**config.mk**
```make
export PLATFORM = asap7
export DESIGN_NAME = fetch_queue
export DESIGN_NICKNAME = d
export VERILOG_FILES = /design/src/rtl/fetch_queue.sv
export SDC_FILE = /design/constraint.sdc
export NUM_CORES = 1
export LEC_CHECK = 0
export BUFFER_PORTS_ARGS = -buffer_cell BUFx2_ASAP7_75t_R
export CAP_MARGIN = 10
export CORE_ASPECT_RATIO = 2
export CORE_MARGIN = 1.5
export CORE_UTILIZATION = 55
export CORNER = BC
export DETAILED_ROUTE_END_ITERATION = 10
export PLACE_DENSITY = 0.84
export SETUP_SLACK_MARGIN = 40.0
export SLEW_MARGIN = 25
export SYNTH_ARGS = -nofsm -noshare
export SYNTH_HDL_FRONTEND = slang
export SYNTH_SLANG_ARGS = --single-unit
export TNS_END_PERCENT = 50
```
**constraint.sdc**
```tcl
# times in ps, capacitances in fF
create_clock -name clk -period 730 [get_ports clk]
set_clock_uncertainty 20 [all_clocks]
set_input_delay 109.5 -clock clk [delete_from_list [all_inputs] [get_ports clk]]
set_output_delay 109.5 -clock clk [all_outputs]
set_load 0.5 [all_outputs]
```
**src/rtl/fetch_queue.sv**
```systemverilog
// fetch_queue: MIPS fetch stage with req/ack imem port and in-order prefetch queue.
// Define FETCH_QUEUE_BYPASS_EN to forward a returning word straight to the output when the queue is empty.
module fetch_queue #(
  parameter int          DEPTH    = 4,
  parameter logic [31:0] RESET_PC = 32'h0000_0000
) (
  input  logic                     clk,
  input  logic                     rst,
  output logic                     imem_req,
  output logic [31:0]              imem_addr,
  input  logic                     imem_ack,
  input  logic [31:0]              imem_rdata,
  input  logic                     hold,
  input  logic                     redirect,
  input  logic [31:0]              redirect_pc,
  output logic                     inst_valid,
  output logic [31:0]              inst_out,
  output logic [31:0]              pc_out,
  output logic [$clog2(DEPTH):0]   count
);
  localparam int AW = $clog2(DEPTH);
  localparam logic [AW:0] FULL = (AW+1)'(DEPTH);
  typedef enum logic [1:0] {IDLE, WAIT, DISCARD} state_t;
  state_t state, state_nx;
  logic [31:0] fetch_pc, fetch_pc_nx, req_pc;
  logic [AW-1:0] rd_ptr, wr_ptr;
  logic [31:0] inst_q [DEPTH];
  logic [31:0] pc_q [DEPTH];
  logic live, empty, issue, push, pop, byp, byp_take;
  assign empty = count == '0;
  // live holds off the first request until the first edge after reset release
  assign issue = live && state == IDLE && count != FULL && !redirect;
`ifdef FETCH_QUEUE_BYPASS_EN
  assign byp = state == WAIT && imem_ack && empty;
`else
  assign byp = 1'b0;
`endif
  assign byp_take = byp && !hold && !redirect;
  assign push = state == WAIT && imem_ack && !redirect && !byp_take;
  assign pop = !empty && !hold && !redirect;
  assign imem_req = state != IDLE || issue;
  assign imem_addr = state == IDLE ? fetch_pc : req_pc;
  assign inst_valid = byp || !empty;
  assign inst_out = byp ? imem_rdata : empty ? 32'h0 : inst_q[rd_ptr];
  assign pc_out = byp ? req_pc : empty ? 32'h0 : pc_q[rd_ptr];
  always_comb begin
    state_nx = state;
    fetch_pc_nx = fetch_pc;
    case (state)
      IDLE: state_nx = issue ? WAIT : IDLE;
      WAIT: begin
        state_nx = imem_ack ? IDLE : redirect ? DISCARD : WAIT;
        fetch_pc_nx = imem_ack ? fetch_pc + 32'd4 : fetch_pc;
      end
      DISCARD: state_nx = imem_ack ? IDLE : DISCARD;
      default: state_nx = IDLE;
    endcase
    if (redirect) fetch_pc_nx = redirect_pc;
  end
  always_ff @(posedge clk or negedge rst) begin
    if (!rst) begin
      state <= IDLE;
      live <= 1'b0;
      fetch_pc <= RESET_PC;
      req_pc <= RESET_PC;
      rd_ptr <= '0;
      wr_ptr <= '0;
      count <= '0;
    end else begin
      state <= state_nx;
      live <= 1'b1;
      fetch_pc <= fetch_pc_nx;
      if (issue) req_pc <= fetch_pc;
      if (redirect) begin
        rd_ptr <= '0;
        wr_ptr <= '0;
        count <= '0;
      end else begin
        if (push) wr_ptr <= wr_ptr + 1'b1;
        if (pop) rd_ptr <= rd_ptr + 1'b1;
        count <= count + {{AW{1'b0}}, push} - {{AW{1'b0}}, pop};
      end
    end
  end
  always_ff @(posedge clk) begin
    if (push) begin
      inst_q[wr_ptr] <= imem_rdata;
      pc_q[wr_ptr] <= req_pc;
    end
  end
endmodule
```
==> results_dict.tcl, run 1 <==
set metrics [dict create \
    crit_chain "NAND2x1 -> BUFx3 -> OR3x1 -> NOR2x1 -> OR2x2 -> BUFx2" \
    clock_latency_ps 68 \
    max_stage_delay_ps 98 \
    wl_m3_mm 2.48 \
    relSlewSlack_pct -32.0 \
    outcome "complete, but fails checks" \
    dieArea_um2 566 \
    grt_max_degree 137 \
    avgSynthCellArea_um2 0.130 \
    r2r_cells 5 \
    clk_transition_reported_paths_ps 17 \
    drt_iter0_drc 378 \
    top_layer "M5" \
    avgRoutedWirePerCell_um 2.20 \
    yosys.area_share.simple_pct 21.1 \
    arrival_ps 387 \
    drc 0 \
    crit_family "simple AND/OR/NAND/NOR gates" \
    setup_violations 0 \
    io_buffers 169 \
    vias_per_cell 7.37 \
    yosys.cell_count.top_type "DFFHQNx1" \
    hold_buffers 0 \
    synthTopCellsByCount "DFFHQNx1, NAND2x1, AND2x2, BUFx2" \
    holdWs_ps 16.4 \
    r2r-end "wr_ptr[1]$_DFFE_PN0P_" \
    area_growth_syn_to_layout_pct 7.74 \
    critPathMaxFanout 46 \
    rsz0062_at_grt "false" \
    p_switching_uw 814 \
    grt_pass1_wl_mm 7.34 \
    final_nets 1976 \
    coreArea_um2 421 \
    antenna_left 0 \
    synthesis.area_um2 234 \
    rrSetupSlack_ps 278 \
    seqPwrFrac_pct 44.6 \
    seq_area_frac_synth_pct 43.8 \
    cp-start-kind "register" \
    post_synth_fa_ha_maj_area_fraction_pct 0.0871 \
    power_frac_comb_pct 36.1 \
    post-route-min-period_ps 516 \
    gp_congestion 0.548 \
    p_per_area_nw_per_um2 10200 \
    p_int_mw 1.76 \
    drive_above_1_share_pct 36.7 \
    cellLeakagePower_nw 162 \
    grt_overflow 0 \
    design_area_um2 252 \
    period_share_pct 70.7 \
    cp.depth 6 \
    setup_tns_ps 0 \
    numCtsBuffers 16 \
    synthDistinctLibCells 36 \
    yosysTopAreaCellShare_pct 31.9 \
    async_reset_ff_share_pct 22.4 \
    vias 15700 \
    ys.warnings.count 1 \
    ctsResizeCount 0 \
    grt_pass1_vias 14500 \
    netSwitchingFraction_pct 31.6 \
    grt_usage_pct 9.71 \
    drv_slew 105 \
    fmax_ghz 1.94 \
    ys_ff_latch 330 \
    root_buffer "BUFx8" \
    worst-slew-pin-transition_ps 422 \
    m2_length_mm 1.67 \
    cts_tree "done" \
    pin_count 170 \
    ir_worst_vdd_uv 4430 \
    hold_viol_final 0 \
    max_cap_viol_count 0 \
    holdPathStages 1 \
    htree_levels 1 \
    yosys.area.top_type "DFFHQNx1" \
    dr.pass1.iters 4 \
    die_x_um 17.6 \
    crit_slowest_cell "DFFASRHQNx1" \
    synth_comb_area_leader "compound AO/OA/AOI/OAI gates" \
    fp-row-count 107 \
    wl_mm 4.69 \
    dp_hpwl_mm 3.11 \
    end_kind "output pin" \
    synth_compound_area_share_pct 25.6 \
    cts_max_path_buffers 3 \
    dpl_cell_area_um2 245 \
    hold_class "reg2reg" \
    synth_ff_type "DFFHQNx1" \
    holdPathEnd "pc_q[0][15]$_DFFE_PP_" \
    p_clk_share_pct 19.3 \
    crit_type "reg2out" \
    clock-sinks 330 \
    worstReg2RegStart "state[1]$_DFF_PN0_" \
    synth_cells 1799 \
    synthTopCellsByArea "DFFHQNx1, DFFASRHQNx1, NAND2x1" \
    num_antenna_cells 0 \
    min-delay-start "pc_q[0][15]$_DFFE_PP_" \
    m4_length_um 458 \
    synth_xor_area_share_pct 1.10 \
    post_cts.repair.setup_buffers 0 \
    die_y_um 32.2 \
    violations "slew limit" \
    start_util_pct 55.6 \
    critPathBufInv 2 \
    cp_data_required_time_ps 601 \
]
==> stage by stage <==
stage          util (%)  setup slack [ps]  total power, mW  instances
2_1_floorplan         -               398             1.90       1873
3_3_place_gp       58.2               249             2.08       2102
3_5_place_dp       58.2               252             2.10       2102
4_1_cts            59.9               215             2.58       2130
5_1_grt            59.9               202             2.65       2130
6_report           59.9               214             2.58       2130
==> power groups by stage <==
stage | Combinational [mW] | Sequential [mW] | Clock [mW]
finish | 0.931 | 1.15 | 0.497
detailed placement | 0.924 | 1.17 | 0
CTS | 0.928 | 1.15 | 0.500
floorplan | 0.819 | 1.08 | 0
global route | 0.972 | 1.16 | 0.517
global placement | 0.915 | 1.17 | 0
==> how the worst max path moves through the flow <==
stage	slack, ps	endpoint	start
CTS	215	imem_req	state[0]$_DFF_PN0_
finish	214	imem_req	state[1]$_DFF_PN0_
detailed placement	252	inst_q[3][10]$_DFFE_PP_	redirect
global route	202	imem_req	state[1]$_DFF_PN0_
global placement	249	pc_q[2][8]$_DFFE_PP_	redirect
floorplan	398	imem_req	redirect
==> flip-flops by register name, summed over array words and instances, names as in the netlist <==
name,cells
wr_ptr,2
inst_q,128
count,3
live,1
state,2
req_pc,32
rd_ptr,2
pc_q,128
fetch_pc,32
==> metal layers <==
metal  vias up  GRT usage [%]
M5           0           1.51
M2        8681           21.9
M3         884           21.4
M7           -              0
M4          76           2.02
M6           0              0
M1        6064              -
==> kinds of logic after synthesis <==
kind of cell / after synthesis
XOR/XNOR: 16
buffers and inverters: 324
AND/OR/NAND/NOR: 558
other: 1
adder cells (fa/ha/maj): 1
AO/OA/AOI/OAI: 569
flip-flops: 330
==> cells in the final DEF (no fill, tap or decap), drive strengths merged <==
master,count
AOI21,107
OR4,18
OR5,7
AO31,1
AND3,35
OR2,9
OA21,154
AO32,4
AND2,166
BUF,207
CKINVDC,1
FA,1
AND4,5
TIEHI,75
OA211,132
DFFASRHQN,74
AO22,4
NOR2,75
AO21,155
XNOR2,4
OA33,1
AO221,4
OR3,18
XOR2,12
AOI211,1
INV,159
OAI22,1
DFFHQN,256
NAND2,225
OAI21,5
==> final cells by class <==
class	instances	area [µm²]
Multi-Input combinational cell	1144	112
Clock buffer	24	6.62
Sequential cell	330	103
Tap cell	214	6.24
Inverter	156	6.85
Timing Repair Buffer	183	13.9
Fill cell	2099	169
Clock inverter	4	0.569
Tie cell	75	3.28
No activity file was read; power rests on OpenSTA's default activity.
==> run 2, diff against run 1 <==
- CORE_UTILIZATION: 55 -> 54
- PLACE_DENSITY: 0.84 -> 0.86
- clock period: 730 -> 410 ps (I/O delays scaled with it)
==> results_dict.tcl, run 2 (synthesis gave the netlist of run 1 again) <==
set metrics [dict create \
    die_y_um 32.5 \
    vias_per_cell 7.22 \
    area_growth_syn_to_layout_pct 11.1 \
    worstReg2RegStart "state[1]$_DFF_PN0_" \
    crit_type "reg2out" \
    grt_max_degree 59 \
    r2r_cells 6 \
    fillers 2055 \
    cts_tree "done" \
    fin_cells 2239 \
    rsz0062_at_grt "false" \
    dr.pass1.iters 4 \
    cp_data_required_time_ps 329 \
    io_buffers 169 \
    relSlewSlack_pct 46.6 \
    wl_m3_mm 2.68 \
    preCtsSetupSlack_ps 86.2 \
    pin_count 170 \
    final_cell_mix "BUFx2, DFFHQNx1, NAND2x1" \
    avgRoutedWirePerCell_um 2.16 \
    numCtsBuffers 16 \
    cts_max_path_buffers 3 \
    coreArea_um2 428 \
    p_per_area_nw_per_um2 17300 \
    root_buffer "BUFx8" \
    crit_chain "NAND2x1 -> BUFx3 -> OA21x2 -> BUFx2" \
    outcome "complete, but fails checks" \
    max_stage_delay_ps 74 \
    top_usage_layer "M3" \
    holdWs_ps -2.89 \
    netSwitchingFraction_pct 32.5 \
    dieArea_um2 575 \
    cellLeakagePower_nw 168 \
    grt_pass1_wl_mm 7.65 \
    fmax_ghz 2.78 \
    die_x_um 17.7 \
    final_nets 2083 \
    m2_length_mm 1.61 \
    htree_levels 1 \
    m4_length_um 448 \
    final_util_pct 60.8 \
    antenna_left 0 \
    vias 16200 \
    seqPwrFrac_pct 45.3 \
    hold_viol_final 2 \
    design_area_um2 260 \
    setup_tns_ps 0 \
    end_kind "output pin" \
    p_int_mw 3.04 \
    setup_ws_ps 50.1 \
    arrival_ps 278 \
    critPathBufInv 2 \
    m2_usage_pct 19.9 \
    clk_transition_reported_paths_ps 22 \
    grt_pass1_vias 15300 \
    drc 0 \
    ir_worst_vdd_uv 6220 \
    start_util_pct 54.7 \
    grt_overflow 0 \
    power_frac_comb_pct 36.6 \
    seq_area_um2 103 \
    num_antenna_cells 0 \
    grt_usage_pct 9.90 \
    crit_slowest_cell "DFFASRHQNx1" \
    cp-start-kind "register" \
    drt_iter0_drc 274 \
    rrSetupSlack_ps 83 \
    drv_slew 0 \
    p_switching_mw 1.47 \
    clock_latency_ps 70 \
    drive_above_1_share_pct 40.1 \
    place_inst 2125 \
    m3_usage_pct 23.6 \
    gp_congestion 0.538 \
    worst-slew-pin-transition_ps 171 \
    max_cap_viol_count 0 \
    fp-row-count 108 \
    hold_class "in2async" \
    violations "hold timing" \
    r2r-end "wr_ptr[1]$_DFFE_PN0P_" \
    post-route-min-period_ps 360 \
    reg_top3 "inst_q (128), pc_q (128)" \
    crit_family "flip-flops" \
    dp_hpwl_mm 3.40 \
    wl_mm 4.84 \
    p_clk_share_pct 18.1 \
    period_share_pct 87.8 \
    m4_usage_pct 2.20 \
    dpl_cell_area_um2 247 \
    setup_violations 0 \
    multi_input_area_um2 112 \
    critPathMaxFanout 45 \
    clock-sinks 330 \
]
-- run 2: changes by cell type in the layout (fill, tap and decap cells not counted), sizes merged --
cell     before  now
BUF         207  312
CKINVDC       1    2
INV         159  160
-- run 2: how the worst max path moves through the flow --
stage,slack (ps),cells after the start,to,startpoint
4_1_cts,51,5,inst_out[21],count[1]$_DFF_PN0_
6_report,50,4,imem_addr[4],state[1]$_DFF_PN0_
3_5_place_dp,86,7,inst_q[3][20]$_DFFE_PP_,redirect
2_1_floorplan,142,8,count[2]$_DFF_PN0_,redirect
3_3_place_gp,87,6,wr_ptr[1]$_DFFE_PN0P_,state[1]$_DFF_PN0_
5_1_grt,43,5,imem_addr[4],state[1]$_DFF_PN0_
-- run 2: what timing repair did --
item | CTS | global route
setup buffers | 1 | 0
resized for setup | 1 | 1
hold buffers | 84 | 1
cloned | 0 | 0
endpoints found under the setup margin | 22 | 3
hold endpoints to repair | 120 | 1
-- run 2: power groups by stage --
stage,Combinational [mW],Clock [mW],Sequential [mW]
floorplan,1.46,0,1.92
global placement,1.62,0,2.08
detailed placement,1.64,0,2.08
CTS,1.66,0.817,2.04
global route,1.74,0.845,2.06
finish,1.65,0.815,2.04
-- run 2: routing by layer --
layer  vias up  part of all wire [%]
M1        6278                     -
M2        8859                    33
M3         942                    55
M4          88                   9.3
M5           0                   2.1
M6           0                     0
M7           -                     0
-- run 2: worst register-to-register path, stage delays in order, from the launching register on --
cell and delay (ps):
DFFASRHQNx1 75, INVx1 27, OR3x1 55, OR4x1 33
BUFx3 40, OA211x2 52, INVx1 7
-- run 2: layout make-up --
type	instances	area share, %
tie	75	1.26
timing repair buffer	290	8.58
multi-input combinational	1144	43.1
tap	216	2.42
clock inverter	6	0.364
clock buffer	22	2.18
inverter	156	2.64
sequential	330	39.4
-- run 2: metrics by stage --
stage               total power, mW  hold WS [ps]
floorplan                      3.38          15.5
global placement               3.69          16.1
detailed placement             3.72          16.6
CTS                            4.52         0.177
global route                   4.64         0.857
finish                         4.51         -2.89
==> run 3, diff against run 2 <==
- PLACE_DENSITY: 0.86 -> unset
- PLACE_DENSITY_LB_ADDON: unset -> 0.1
==> results_dict.tcl, run 3 (synthesis gave the netlist of run 1 again) <==
set metrics [dict create \
    grt_max_degree 129 \
    htree_levels 1 \
    cts_tree "done" \
    root_buffer "BUFx8" \
    grt_pass1_vias 15100 \
    relSlewSlack_pct 49.5 \
    arrival_ps 286 \
    grt_overflow 0 \
    period_share_pct 89.6 \
    die_x_um 17.7 \
    outcome "complete, but fails checks" \
    num_antenna_cells 0 \
    clock-sinks 330 \
    place_inst 2130 \
    grt_pass1_wl_mm 7.76 \
    crit_path_start "rd_ptr[0]$_DFFE_PN0P_" \
    grt_usage_pct 10.1 \
    drc 0 \
    critPathMaxFanout 128 \
    drt_iter0_drc 295 \
    clk_transition_reported_paths_ps 16 \
    rsz0062_at_grt "false" \
    cp_data_required_time_ps 329 \
    reg_top3 "inst_q (128), pc_q (128)" \
    p_per_area_nw_per_um2 17600 \
    fmax_ghz 2.72 \
    antenna_left 0 \
    cp-start-kind "register" \
    io_buffers 169 \
    vias_per_cell 7.17 \
    avgRoutedWirePerCell_um 2.19 \
    design_area_um2 261 \
    dp_hpwl_mm 3.30 \
    r2r_cells 5 \
    fillers 2339 \
    wl_mm 4.90 \
    dieArea_um2 575 \
    gp_congestion 0.549 \
    coreArea_um2 428 \
    worst-slew-pin-transition_ps 162 \
    fin_cells 2236 \
    numCtsBuffers 16 \
    post-route-min-period_ps 367 \
    drive_above_1_share_pct 40.0 \
    crit_type "reg2out" \
    dr.pass1.iters 4 \
    hold_class "in2async" \
    setup_violations 0 \
    final_cell_mix "DFFHQNx1, BUFx2, NAND2x1" \
    ir_worst_vdd_uv 7520 \
    end_kind "output pin" \
    cellLeakagePower_nw 171 \
    worstReg2RegStart "state[1]$_DFF_PN0_" \
    dpl_cell_area_um2 248 \
    vias 16000 \
    fp-row-count 108 \
    violations "hold timing" \
    setup_tns_ps 0 \
    final_nets 2080 \
    hold_viol_final 2 \
    cts_max_path_buffers 3 \
    clock_latency_ps 67 \
    final_util_pct 61.0 \
    die_y_um 32.5 \
    drv_slew 0 \
    holdWs_ps -0.993 \
    area_growth_syn_to_layout_pct 11.5 \
    final_common_cell "DFFHQNx1" \
    start_util_pct 54.7 \
    max_cap_viol_count 0 \
    pin_count 170 \
]
## run 3: critical path, cell delays in order (launching register included)
cell,delay (ps)
DFFASRHQNx1,43
BUFx6f,19
BUFx24,25
NAND2x1,30
OA211x2,23
OA21x2,17
BUFx2,13
## run 3: layout make-up
cell class / instances / area (µm²) / area share (%)
tie: 75 / 3.28 / 1.26
timing repair buffer: 287 / 22.8 / 8.71
multi-input combinational: 1144 / 112 / 43.0
sequential: 330 / 103 / 39.3
inverter: 156 / 6.84 / 2.62
clock inverter: 3 / 0.233 / 0.0893
tap: 216 / 6.30 / 2.41
clock buffer: 25 / 6.94 / 2.66
## run 3: per-layer routing
layer,vias to the layer above,track usage (%),wire length [µm]
M7,-,0,0
M6,0,0,0
M5,0,1.36,73
M4,72,2.06,393
M3,750,22.9,2590
M2,8931,22.2,1840
M1,6272,-,-
## run 3: repair_timing
item | 4_1_cts | 5_1_grt
endpoints found under the hold margin | 127 | 0
setup endpoints to repair | 0 | 50
gates resized for setup | 0 | 3
setup buffers | 0 | 2
hold buffers | 76 | 0
## run 3: power breakdown
part	switching (mW)	internal, mW	leakage (nW)	total, mW
logic	0.708	0.961	116	1.67
registers	0.326	1.71	47.2	2.03
clock network	0.417	0.481	7.05	0.898
total	1.45	3.15	171	4.60
## run 3: metrics by stage
step                power (mW)  worst slack [ps]
detailed placement        3.74              89.6
finish                    4.60              42.6
floorplan                 3.38               142
global placement          3.72              95.2
global route              4.75              40.3
CTS                       4.62              42.3
## run 3: final timing paths
path | to | slack [ps]
max | inst_out[8] | 43
min | req_pc[24]$_DFFE_PN0P_ | -1
max reg2reg | wr_ptr[1]$_DFFE_PN0P_ | 86
min reg2reg | pc_q[0][3]$_DFFE_PP_ | 16
max in group asynchronous | count[2]$_DFF_PN0_ | 277
min in group clk | inst_q[0][2]$_DFFE_PP_ | 3
